===== src/rtl/as_pack.sv =====
// Shared TAP definitions: state encodings, IR geometry and opcode values.
package as_pack;

    localparam int ir_width = 4;

    localparam logic [3:0] ir_capture = 4'b0001;

    localparam logic [3:0] op_extest = 4'h0;
    localparam logic [3:0] op_sample = 4'h2;
    localparam logic [3:0] op_dr1    = 4'h8;
    localparam logic [3:0] op_bypass = 4'hF;

    typedef enum logic [3:0] {
        TLR    = 4'hF,
        RTI    = 4'hC,
        SEL_DR = 4'h7,
        CAP_DR = 4'h6,
        SH_DR  = 4'h2,
        EX1_DR = 4'h1,
        PA_DR  = 4'h3,
        EX2_DR = 4'h0,
        UPD_DR = 4'h5,
        SEL_IR = 4'h4,
        CAP_IR = 4'hE,
        SH_IR  = 4'hA,
        EX1_IR = 4'h9,
        PA_IR  = 4'hB,
        EX2_IR = 4'h8,
        UPD_IR = 4'hD
    } tap_state_t;

    // True for the two states in which a serial shift drives TDO.
    function automatic logic is_shift_state(input tap_state_t st);
        return (st == SH_DR) || (st == SH_IR);
    endfunction

endpackage


===== src/rtl/tap_fsm.sv =====
// TMS-driven 16-state TAP state machine with debug state and TLR flag.
module tap_fsm
    import as_pack::*;
(
    input  logic       tck,
    input  logic       trst,
    input  logic       tms_i,
    output tap_state_t state_o,
    output logic       tlr_o
);

    tap_state_t state_r;
    tap_state_t state_nxt_s;

    // State register; reset forces TEST_LOGIC_RESET immediately.
    always_ff @(posedge tck or negedge trst) begin
        if (!trst) begin
            state_r <= TLR;
        end else begin
            state_r <= state_nxt_s;
        end
    end

    // Next-state decode from the current state and TMS.
    always_comb begin
        state_nxt_s = state_r;
        case (state_r)
            TLR:     state_nxt_s = tms_i ? TLR    : RTI;
            RTI:     state_nxt_s = tms_i ? SEL_DR : RTI;
            SEL_DR:  state_nxt_s = tms_i ? SEL_IR : CAP_DR;
            CAP_DR:  state_nxt_s = tms_i ? EX1_DR : SH_DR;
            SH_DR:   state_nxt_s = tms_i ? EX1_DR : SH_DR;
            EX1_DR:  state_nxt_s = tms_i ? UPD_DR : PA_DR;
            PA_DR:   state_nxt_s = tms_i ? EX2_DR : PA_DR;
            EX2_DR:  state_nxt_s = tms_i ? UPD_DR : SH_DR;
            UPD_DR:  state_nxt_s = tms_i ? SEL_DR : RTI;
            SEL_IR:  state_nxt_s = tms_i ? TLR    : CAP_IR;
            CAP_IR:  state_nxt_s = tms_i ? EX1_IR : SH_IR;
            SH_IR:   state_nxt_s = tms_i ? EX1_IR : SH_IR;
            EX1_IR:  state_nxt_s = tms_i ? UPD_IR : PA_IR;
            PA_IR:   state_nxt_s = tms_i ? EX2_IR : PA_IR;
            EX2_IR:  state_nxt_s = tms_i ? UPD_IR : SH_IR;
            UPD_IR:  state_nxt_s = tms_i ? SEL_DR : RTI;
            default: state_nxt_s = TLR;
        endcase
    end

    assign state_o = state_r;
    assign tlr_o   = (state_r == TLR);

endmodule


===== src/rtl/jtag_tap_ctrl.sv =====
// TAP controller top: FSM, instruction register, decode, BYPASS and TDO mux.
module jtag_tap_ctrl #(
    parameter int                  ir_width   = as_pack::ir_width,
    parameter logic [ir_width-1:0] ir_capture = as_pack::ir_capture
) (
    input  logic       tck,
    input  logic       trst,
    input  logic       tms_i,
    input  logic       tdi_i,
    output logic       tdo_o,
    output logic       tdo_en_o,
    output logic [3:0] state_o,
    output logic       tlr_o,
    output logic       mode_o,
    output logic       dr_shift_o,
    output logic       dr1_clock_o,
    output logic       dr1_upd_o,
    output logic       bsr_clock_o,
    output logic       bsr_upd_o,
    input  logic       dr1_sero_i,
    input  logic       bsr_sero_i
);

    import as_pack::*;

    localparam logic [ir_width-1:0] bypass_code_c = ir_width'(op_bypass);

    tap_state_t          state_s;
    logic                tlr_s;
    logic [ir_width-1:0] ir_shift_r;
    logic [ir_width-1:0] ir_hold_r;
    logic                bypass_r;
    logic                tdo_r;
    logic                tdo_en_r;
    logic                sel_dr1_s;
    logic                sel_bsr_s;
    logic                sel_byp_s;
    logic                mode_s;
    logic                tdo_mux_s;
    logic                cap_or_shift_dr_s;

    tap_fsm u_fsm (
        .tck     (tck),
        .trst    (trst),
        .tms_i   (tms_i),
        .state_o (state_s),
        .tlr_o   (tlr_s)
    );

    // IR shift stage: capture constant, then shift right with TDI into the MSB.
    always_ff @(posedge tck or negedge trst) begin
        if (!trst) begin
            ir_shift_r <= ir_capture;
        end else if (state_s == CAP_IR) begin
            ir_shift_r <= ir_capture;
        end else if (state_s == SH_IR) begin
            ir_shift_r <= {tdi_i, ir_shift_r[ir_width-1:1]};
        end else begin
            ir_shift_r <= ir_shift_r;
        end
    end

    // IR hold register: BYPASS in TLR, otherwise updated from the shift stage.
    always_ff @(posedge tck or negedge trst) begin
        if (!trst) begin
            ir_hold_r <= bypass_code_c;
        end else if (state_s == TLR) begin
            ir_hold_r <= bypass_code_c;
        end else if (state_s == UPD_IR) begin
            ir_hold_r <= ir_shift_r;
        end else begin
            ir_hold_r <= ir_hold_r;
        end
    end

    // Instruction decode; unknown opcodes fall back to BYPASS.
    always_comb begin
        sel_dr1_s = 1'b0;
        sel_bsr_s = 1'b0;
        mode_s    = 1'b0;
        case (ir_hold_r)
            ir_width'(op_extest): begin
                sel_bsr_s = 1'b1;
                mode_s    = 1'b1;
            end
            ir_width'(op_sample): begin
                sel_bsr_s = 1'b1;
                mode_s    = 1'b0;
            end
            ir_width'(op_dr1): begin
                sel_dr1_s = 1'b1;
                mode_s    = 1'b1;
            end
            default: begin
                sel_dr1_s = 1'b0;
                sel_bsr_s = 1'b0;
                mode_s    = 1'b0;
            end
        endcase
    end

    assign sel_byp_s = ~sel_dr1_s & ~sel_bsr_s;

    // BYPASS flop: cleared on capture, follows TDI while shifting when selected.
    always_ff @(posedge tck or negedge trst) begin
        if (!trst) begin
            bypass_r <= 1'b0;
        end else if (state_s == CAP_DR) begin
            bypass_r <= 1'b0;
        end else if ((state_s == SH_DR) && sel_byp_s) begin
            bypass_r <= tdi_i;
        end else begin
            bypass_r <= bypass_r;
        end
    end

    // TDO source selection by state and selected register.
    always_comb begin
        tdo_mux_s = 1'b0;
        case (state_s)
            SH_IR: tdo_mux_s = ir_shift_r[0];
            SH_DR: begin
                if (sel_dr1_s) begin
                    tdo_mux_s = dr1_sero_i;
                end else if (sel_bsr_s) begin
                    tdo_mux_s = bsr_sero_i;
                end else begin
                    tdo_mux_s = bypass_r;
                end
            end
            default: tdo_mux_s = 1'b0;
        endcase
    end

    // TDO and its enable launch on the falling edge, half a cycle after the mux.
    always_ff @(negedge tck or negedge trst) begin
        if (!trst) begin
            tdo_r    <= 1'b0;
            tdo_en_r <= 1'b0;
        end else begin
            tdo_r    <= tdo_mux_s;
            tdo_en_r <= is_shift_state(state_s);
        end
    end

    assign cap_or_shift_dr_s = (state_s == CAP_DR) || (state_s == SH_DR);

    assign state_o     = state_s;
    assign tlr_o       = tlr_s;
    assign mode_o      = mode_s;
    assign dr_shift_o  = (state_s == SH_DR);
    assign dr1_clock_o = cap_or_shift_dr_s & sel_dr1_s;
    assign dr1_upd_o   = (state_s == UPD_DR) & sel_dr1_s;
    assign bsr_clock_o = cap_or_shift_dr_s & sel_bsr_s;
    assign bsr_upd_o   = (state_s == UPD_DR) & sel_bsr_s;
    assign tdo_o       = tdo_r;
    assign tdo_en_o    = tdo_en_r;

endmodule


===== config.mk =====
export PLATFORM = asap7
export DESIGN_NAME = jtag_tap_ctrl
export DESIGN_NICKNAME = d
export VERILOG_FILES = /design/src/rtl/as_pack.sv /design/src/rtl/tap_fsm.sv /design/src/rtl/jtag_tap_ctrl.sv
export SDC_FILE = /design/constraint.sdc
export NUM_CORES = 1
export LEC_CHECK = 0
export BUFFER_PORTS_ARGS = -buffer_cell BUFx2_ASAP7_75t_R
export CORE_MARGIN = 3
export CORE_UTILIZATION = 45
export CORNER = WC
export CTS_CLUSTER_DIAMETER = 5
export DETAILED_ROUTE_END_ITERATION = 7
export HOLD_SLACK_MARGIN = 6.0
export PLACE_DENSITY = 0.74
export SLEW_MARGIN = 20
export SYNTH_ARGS = -nofsm -noshare
export SYNTH_HDL_FRONTEND = slang
export SYNTH_SLANG_ARGS = --single-unit

===== constraint.sdc =====
# times in ps, capacitances in fF
create_clock -name tck -period 870 [get_ports tck]
set_clock_uncertainty 15 [all_clocks]
set_input_delay 174 -clock tck [delete_from_list [all_inputs] [get_ports tck]]
set_output_delay 174 -clock tck [all_outputs]
set_load 2 [all_outputs]

# --- Word-level counts from Yosys, hierarchy flattened ---
# Index checks and enable logic that the tools add are counted.
word_totals:
  wordCells: 68
  in_bits: 6
  output_inout_bits: 13
  regBits: 15
op_classes:
  n_eq_ne: 17
  n_bitwise: 7
  reduce_logical: 13
  mux: 25
op_table:
  columns: ["op", "n"]
  rows:
  - ["case mux 4 bit (12 select lines)", 1]
  - ["equality test 4 bit, second input constant", 9]
  - ["two-way mux 4 bit", 5]
  - ["equality test 4 x 3 -> 1 bit, second input constant", 4]
  - ["equality test 4 x 2 -> 1 bit, second input constant", 3]
  - ["two-way mux 2 bit", 6]
  - ["two-way mux 3 bit", 4]
  - ["logical NOT 4 bit", 2]
  - ["two-way mux 1 bit", 8]
  - ["OR reduction 2 bit", 4]
  - ["nonzero test 2 bit", 3]
  - ["bitwise AND 1 bit", 5]
  - ["equality test 4 x 1 -> 1 bit, second input constant", 1]
  - ["OR reduction 3 bit", 1]
  - ["logical OR 1 bit", 2]
  - ["inverter 1 bit", 2]
  - ["case mux 1 bit (2 select lines)", 1]
  - ["logical AND 1 bit", 1]

# --- Longest topological paths before layout ---
# Gate-level depths: netlist (run 1).
depth:
  depth_word: 8
  ltp_mapped: 6
  ltp_nobuf: 4

# --- Cells and area by module ---
# From an unflattened synthesis (run 1), not the netlist that was laid out.
hier_totals:
  cells_unflattened: 92
  hier_area_um2: 12.466
by_module_without_submodules:
  columns: ["module", "area_each_um2", "n_inst", "seq_area_each_um2", "cells_per_inst"]
  rows:
  - ["jtag_tap_ctrl", 8.996, 1, 4.170, 66]
  - ["tap_fsm", 3.470, 1, 1.516, 26]

==> flow_summary.toml, run 1 <==
[outcome]
outcome = "completed"

[cts]
cts.sinks = 15
cts_setup_buffers = 0
cts-root-buf = "BUFx2"
worstSkewPairLatency_ps = 64
clk_pin_slew_ps = 44
cts_tree = "built"
postCtsHoldBufs = 0
cts-resized-gates = 0
cts.path.max_buffers = 2
h-tree-depth = 1
cts_buffers = 3

[setup_path]
cp-start-kind = "flip-flop"
reg2reg_slack_ps = 126
worst_r2r_startpoint = "ir_hold_r[0]"
slowest_delay_ps = 87
crit_path_start = "tdo_en_o"
worstReg2RegEnd = "tdo_o"
worst-setup-path-type = "reg2out"
crit_chain = "INVx1 > BUFx2"
worstPathRequired_ps = 681
crit_slowest_cell = "DFFASRHQNx1"
crit_arrival_ps = 658
critical_path.endpoint = "tdo_en_o"
critPathCaptureType = "output port"
path_max_fanout = 1
worst_r2r_path_depth = 4

[synth]
syn-cell-area_sq_um = 12.4
synth_cells = 89
seq_area_frac_synth = 0.458
synth_cell_types = 28
synth_ff_type = "DFFASRHQNx1"
ys_seq_elements = 15
yosysWarnings = 1
syn_avg_cell_area_sq_um = 0.140
synthArstFlopShare = 1.00

[drt]
routedWlPerCell_um = 1.68
drc = 0
vias_per_cell = 5.69
drt_first_pass_iters = 4
wirelength_um = 268
num_vias = 911
antenna_left = 0
drtIter0Drc = 37

[grt]
grt_pass1_wl_um = 429
grt_pass1_vias = 882
grt_usage = 0.0267
grt_max_degree = 16
gr-total-overflow = 0

[sta]
slew_viol_final = 0
setup_tns_ps = 0
relSlewSlack = 0.614
hold_viol = 0
tightest_slew_ps = 124
fin_ws_ps = 23.1
rsz0062_at_grt = "false"
final-setup-viol-count = 0

[worst_hold_path]
hp-class = "reg2reg"
hold-path-cell-count = 1

[die]
die_area_sq_um = 127
core_sq_um = 25.2
rows = 18
start_util = 0.493
ios = 19
die_h_um = 11.3
fp.dieW_um = 11.3

[placed_design]
dp_hpwl_um = 222
dpl_cell_area_sq_um = 15.1
pre_cts_ws_ps = 100
portBuffers = 18
place_congestion = 0.466

[power_and_ir_drop]
p_per_area_nw_per_um2 = 5490
p_leak_nw = 149
ir_drop_mv = 2.64

[finish]
final_cell_mix = "BUFx2 (25), DFFASRHQNx1 (15), TIEHIx1 (15)"
nets = 131
insertedDiodeCount = 0
area_delta_synth_final_pct = 25.1
layout-drive-gt1-share = 0.315
final_common_cell = "BUFx2"
final_area_sq_um = 15.5

[run]
cap_violations = 0
==> state kept, by name (all words and copies together) (netlist names) <==
name	cells
ir_hold_r	4
ir_shift_r	4
u_fsm.state_o	4
bypass_r	1
tdo_en_o	1
tdo_o	1
==> per-layer routing <==
metal	routed length, um	up-vias	share of wire	GRT usage
M1	-	358	-	-
M4	36	10	0.13	0.0208
M5	8	0	0.030	0.00869
M6	0	0	0	0
M7	0	-	0	0
M3	127	56	0.47	0.0486
M2	95	487	0.35	0.0534
==> area by class of cell <==
class | instances | area, sq um
clock buffer | 4 | 0.423
clock inverter | 2 | 0.0875
fill | 155 | 9.65
inverter | 15 | 0.729
multi-input combinational | 51 | 5.31
sequential | 15 | 5.69
tap | 36 | 1.05
tie | 15 | 0.656
timing repair buffer | 22 | 1.60
==> power breakdown <==
| part | leakage [nW] | switching (W) | total (W) | internal, W |
|---|---|---|---|---|
| Sequential | 35.9 | 0.00000655 | 0.0000316 | 0.0000250 |
| Clock | 7.78 | 0.00000576 | 0.0000126 | 0.00000685 |
| Combinational | 105 | 0.0000231 | 0.0000411 | 0.0000180 |
| Total | 149 | 0.0000354 | 0.0000854 | 0.0000498 |
==> synthesized netlist by cell type (2+ instances only) <==
cell type	number	area share
INVx1	13	0.046
NOR2x1	2	0.014
AND2x2	4	0.028
INVx2	2	0.0094
NAND2x1	2	0.014
AND3x1	12	0.085
OR3x1	2	0.014
AO21x1	5	0.035
AND4x1	4	0.033
DFFASRHQNx1	15	0.46
BUFx2	2	0.012
AOI21x1	5	0.047
BUFx4f	2	0.019
OA211x2	2	0.019
OAI22x1	4	0.047
==> cell families after synthesis <==
group,share of synthesized area
AND/OR/NAND/NOR,0.209
AO/OA/AOI/OAI,0.218
other,0.00352
flip-flops,0.458
buffers and inverters,0.112
==> critical path: cells and delay by family (launching register included) <==
family	cells	cell delay, ps
buffers and inverters	2	51
DFF	1	87
==> through the flow <==
step | util | hold WS (ps) | cells | power (W)
global placement | 0.598 | 74.7 | 155 | 0.0000732
detailed placement | 0.598 | 76.1 | 155 | 0.0000741
finish | 0.617 | 74.1 | 160 | 0.0000854
CTS | 0.617 | 75.5 | 160 | 0.0000860
global route | 0.617 | 80.4 | 160 | 0.0000894
floorplan | - | 70.8 | 103 | 0.0000673
==> how the worst min path moves through the flow <==
| stage | start | end | slack [ps] |
|---|---|---|---|
| after global placement | ir_shift_r[1] | ir_shift_r[1] | 75 |
| after CTS | ir_shift_r[1] | ir_shift_r[1] | 75 |
| after global routing | ir_shift_r[1] | ir_shift_r[1] | 80 |
| after floorplan | ir_shift_r[1] | ir_shift_r[1] | 71 |
| final | ir_shift_r[1] | ir_shift_r[1] | 74 |
| after detailed placement | ir_shift_r[1] | ir_shift_r[1] | 76 |
Power figures use the tool's default switching activity.
==> inputs of run 2 (changes only) <==
==> constraint.sdc (replaced) <==
# times in ps, capacitances in fF
create_clock -name tck -period 870 [get_ports tck]
set_clock_uncertainty 15 [all_clocks]
set_input_delay 43.5 -clock tck [delete_from_list [all_inputs] [get_ports tck]]
set_output_delay 43.5 -clock tck [all_outputs]
set_load 2 [all_outputs]
==> flow_summary.toml, run 2 (same netlist as run 1, synthesis figures left out) <==
[outcome]
outcome = "completed"

[setup_path]
worst-setup-path-type = "reg2reg"
path_max_fanout = 8
worst_r2r_startpoint = "u_fsm.state_o[1]"
worstPathRequired_ps = 476
worst_r2r_path_depth = 4
reg2reg_slack_ps = 132
crit_path_start = "u_fsm.state_o[1]"
cp-start-kind = "flip-flop"
crit_arrival_ps = 344
worstReg2RegEnd = "tdo_o"
critPathCaptureType = "flip-flop"

[sta]
setup_tns_ps = 0
hold_ws_ps = 17.7
slew_viol_final = 0
tightest_slew_ps = 102
hold_viol = 0
final-setup-viol-count = 0
relSlewSlack = 0.680
rsz0062_at_grt = "false"

[power_and_ir_drop]
p_per_area_nw_per_um2 = 5250
p_leak_nw = 151
ir_drop_mv = 2.68

[finish]
multi_input_area_sq_um = 5.31
fillers = 143
insertedDiodeCount = 0
regArea_sq_um = 5.69
area_delta_synth_final_pct = 27.0
layout-drive-gt1-share = 0.341
final_common_cell = "BUFx2"
nets = 136
final_cell_mix = "BUFx2 (31), DFFASRHQNx1 (15), TIEHIx1 (15)"

[grt]
grt_max_degree = 13
grt_pass1_wl_um = 426
grt_pass1_vias = 830
grt_usage = 0.0267
gr-total-overflow = 0

[drt]
num_vias = 938
routedWlPerCell_um = 1.63
wirelength_um = 269
antenna_left = 0
drt_first_pass_iters = 3
vias_per_cell = 5.68
drtIter0Drc = 15
drc = 0

[cts]
cts_buffers = 3
h-tree-depth = 1
cts_tree = "built"
worstSkewPairLatency_ps = 65
cts.sinks = 15
cts.path.max_buffers = 2
clk_pin_slew_ps = 44
cts-root-buf = "BUFx2"
cts-resized-gates = 0
cts_setup_buffers = 0
postCtsHoldBufs = 5

[placed_design]
dp_hpwl_um = 213
place_congestion = 0.473
portBuffers = 18

[run]
cap_violations = 0

[die]
die_area_sq_um = 127
fp.dieW_um = 11.3
ios = 19
rows = 18
die_h_um = 11.3
core_sq_um = 25.2
start_util = 0.493

[worst_hold_path]
hp-class = "in2async"
run 2: per-layer routing:
| metal | vias to the layer above | wire length (um) | track usage |
|---|---|---|---|
| M1 | 368 | - | - |
| M2 | 505 | 88 | 0.0525 |
| M3 | 52 | 122 | 0.0452 |
| M4 | 13 | 45 | 0.0233 |
| M5 | 0 | 12 | 0.0113 |
| M6 | 0 | 0 | 0 |
| M7 | - | 0 | 0 |
run 2: critical path, stage by stage (launching register included):
cell and delay [ps]:
DFFASRHQNx1 116, INVx4 28, AND3x1 60, AND2x2 40, AO32x1 35
run 2: worst max-delay path by stage:
stage	to	slack (ps)	cells after the start
after CTS	tdo_o	133	4
final	tdo_o	132	4
after global placement	tdo_o	128	4
after global routing	tdo_o	127	4
after detailed placement	tdo_o	121	4
after floorplan	tdo_o	87	6
run 2: layout make-up:
class	count	area share
clock buffer	4	0.0185
clock inverter	2	0.00555
inverter	15	0.0462
multi-input combinational	51	0.336
sequential	15	0.360
tap	36	0.0665
tie	15	0.0416
timing repair buffer	27	0.125
run 2: report_power, final:
part	switching, W	internal, W
clock network	0.00000568	0.00000396
registers	0.00000656	0.0000250
logic	0.0000232	0.0000182
run 2: through the flow:
| stage | util | instance area, sq um | setup slack (ps) | power [W] | instances |
|---|---|---|---|---|---|
| floorplan | - | 13.0 | 86.9 | 0.0000673 | 103 |
| global placement | 0.598 | 15.1 | 128 | 0.0000733 | 155 |
| detailed placement | 0.598 | 15.1 | 121 | 0.0000738 | 155 |
| CTS | 0.626 | 15.8 | 133 | 0.0000828 | 165 |
| global route | 0.626 | 15.8 | 127 | 0.0000862 | 165 |
| finish | 0.626 | 15.8 | 132 | 0.0000828 | 165 |
==> inputs of run 3 (changes only) <==
PLACE_DENSITY = 0.77   (was 0.74)
clock period = 630 ps   (was 870 ps; I/O delays follow)
==> flow_summary.toml, run 3 (same netlist as run 1, synthesis figures left out) <==
[cts]
cts.path.max_buffers = 2
clk_pin_slew_ps = 42
cts-root-buf = "BUFx2"
worstSkewPairLatency_ps = 63
cts.sinks = 15
cts_buffers = 3
cts-resized-gates = 0
cts_setup_buffers = 0
postCtsHoldBufs = 5
h-tree-depth = 1
cts_tree = "built"

[die]
die_area_sq_um = 127
start_util = 0.493
fp.dieW_um = 11.3
ios = 19
rows = 18
die_h_um = 11.3
core_sq_um = 25.2

[finish]
final_cell_mix = "BUFx2 (37), DFFASRHQNx1 (15), TIEHIx1 (15)"
layout-drive-gt1-share = 0.375
final_common_cell = "BUFx2"
insertedDiodeCount = 0
nets = 143
area_delta_synth_final_pct = 31.5

[setup_path]
worstReg2RegEnd = "tdo_o"
crit_arrival_ps = 328
worst_r2r_startpoint = "u_fsm.state_o[1]"
path_max_fanout = 4
reg2reg_slack_ps = 23
worstPathRequired_ps = 351
worst_r2r_path_depth = 4
worst-setup-path-type = "reg2reg"
critPathCaptureType = "flip-flop"
cp-start-kind = "flip-flop"

[drt]
num_vias = 973
vias_per_cell = 5.66
antenna_left = 0
drt_first_pass_iters = 2
drtIter0Drc = 6
wirelength_um = 267
routedWlPerCell_um = 1.55
drc = 0

[power_and_ir_drop]
p_leak_nw = 160
p_per_area_nw_per_um2 = 7340
ir_drop_mv = 2.93

[grt]
grt_pass1_vias = 943
gr-total-overflow = 0
grt_usage = 0.0274
grt_max_degree = 14
grt_pass1_wl_um = 438

[sta]
hold_viol = 0
slew_viol_final = 0
rsz0062_at_grt = "false"
fin_ws_ps = 23.5
relSlewSlack = 0.667
hold_ws_ps = 10.1
tightest_slew_ps = 107
final-setup-viol-count = 0

[run]
cap_violations = 0

[placed_design]
place_congestion = 0.464
portBuffers = 18
pre_cts_ws_ps = 14.6
dp_hpwl_um = 226

[outcome]
outcome = "completed"

[worst_hold_path]
hp-class = "in2async"
==> run 3: where the power goes <==
| group | leakage, nW | switching [W] | internal (W) |
|---|---|---|---|
| combinational | 118 | 0.0000341 | 0.0000289 |
| clock | 5.42 | 0.00000759 | 0.00000650 |
| sequential | 35.9 | 0.00000800 | 0.0000345 |
| total | 160 | 0.0000497 | 0.0000699 |
==> run 3: layer usage <==
metal,up-vias,track usage,wire length [um]
M1,382,-,-
M2,530,0.0562,98
M3,48,0.0534,132
M4,13,0.0112,19
M5,0,0.0126,17
M6,0,0,0
M7,-,0,0
==> run 3: worst max-delay path by stage <==
stage                     slack [ps]  cells past startpoint    end        startpoint
final                             23                      4  tdo_o  u_fsm.state_o[1]
after global routing              17                      4  tdo_o      ir_hold_r[0]
after CTS                         25                      4  tdo_o  u_fsm.state_o[1]
after detailed placement          15                      4  tdo_o  u_fsm.state_o[1]
after global placement            20                      4  tdo_o  u_fsm.state_o[1]
after floorplan                  -33                      6  tdo_o  u_fsm.state_o[1]
==> run 3: cell type report <==
cell class / instances / area (sq um)
Clock buffer: 4 / 0.335
Clock inverter: 2 / 0.0875
Fill cell: 140 / 8.86
Inverter: 15 / 0.729
Multi-Input combinational cell: 51 / 5.31
Sequential cell: 15 / 5.69
Tap cell: 36 / 1.05
Tie cell: 15 / 0.656
Timing Repair Buffer: 34 / 2.48
==> run 3: metrics by stage <==
step | TNS (ps) | cell area [sq um] | total power, W | instances | util
floorplan | -32.5 | 13.0 | 0.0000929 | 103 | -
global placement | 0 | 15.6 | 0.000106 | 162 | 0.619
detailed placement | 0 | 15.6 | 0.000107 | 162 | 0.619
CTS | 0 | 16.3 | 0.000121 | 172 | 0.648
global route | 0 | 16.3 | 0.000126 | 172 | 0.648
finish | 0 | 16.3 | 0.000120 | 172 | 0.648
==> run 3: worst max-delay path: stages, from the launching register on <==
cell         delay (ps)
DFFASRHQNx1         115
INVx4                17
AND3x1               56
AND2x2               39
AO32x1               37
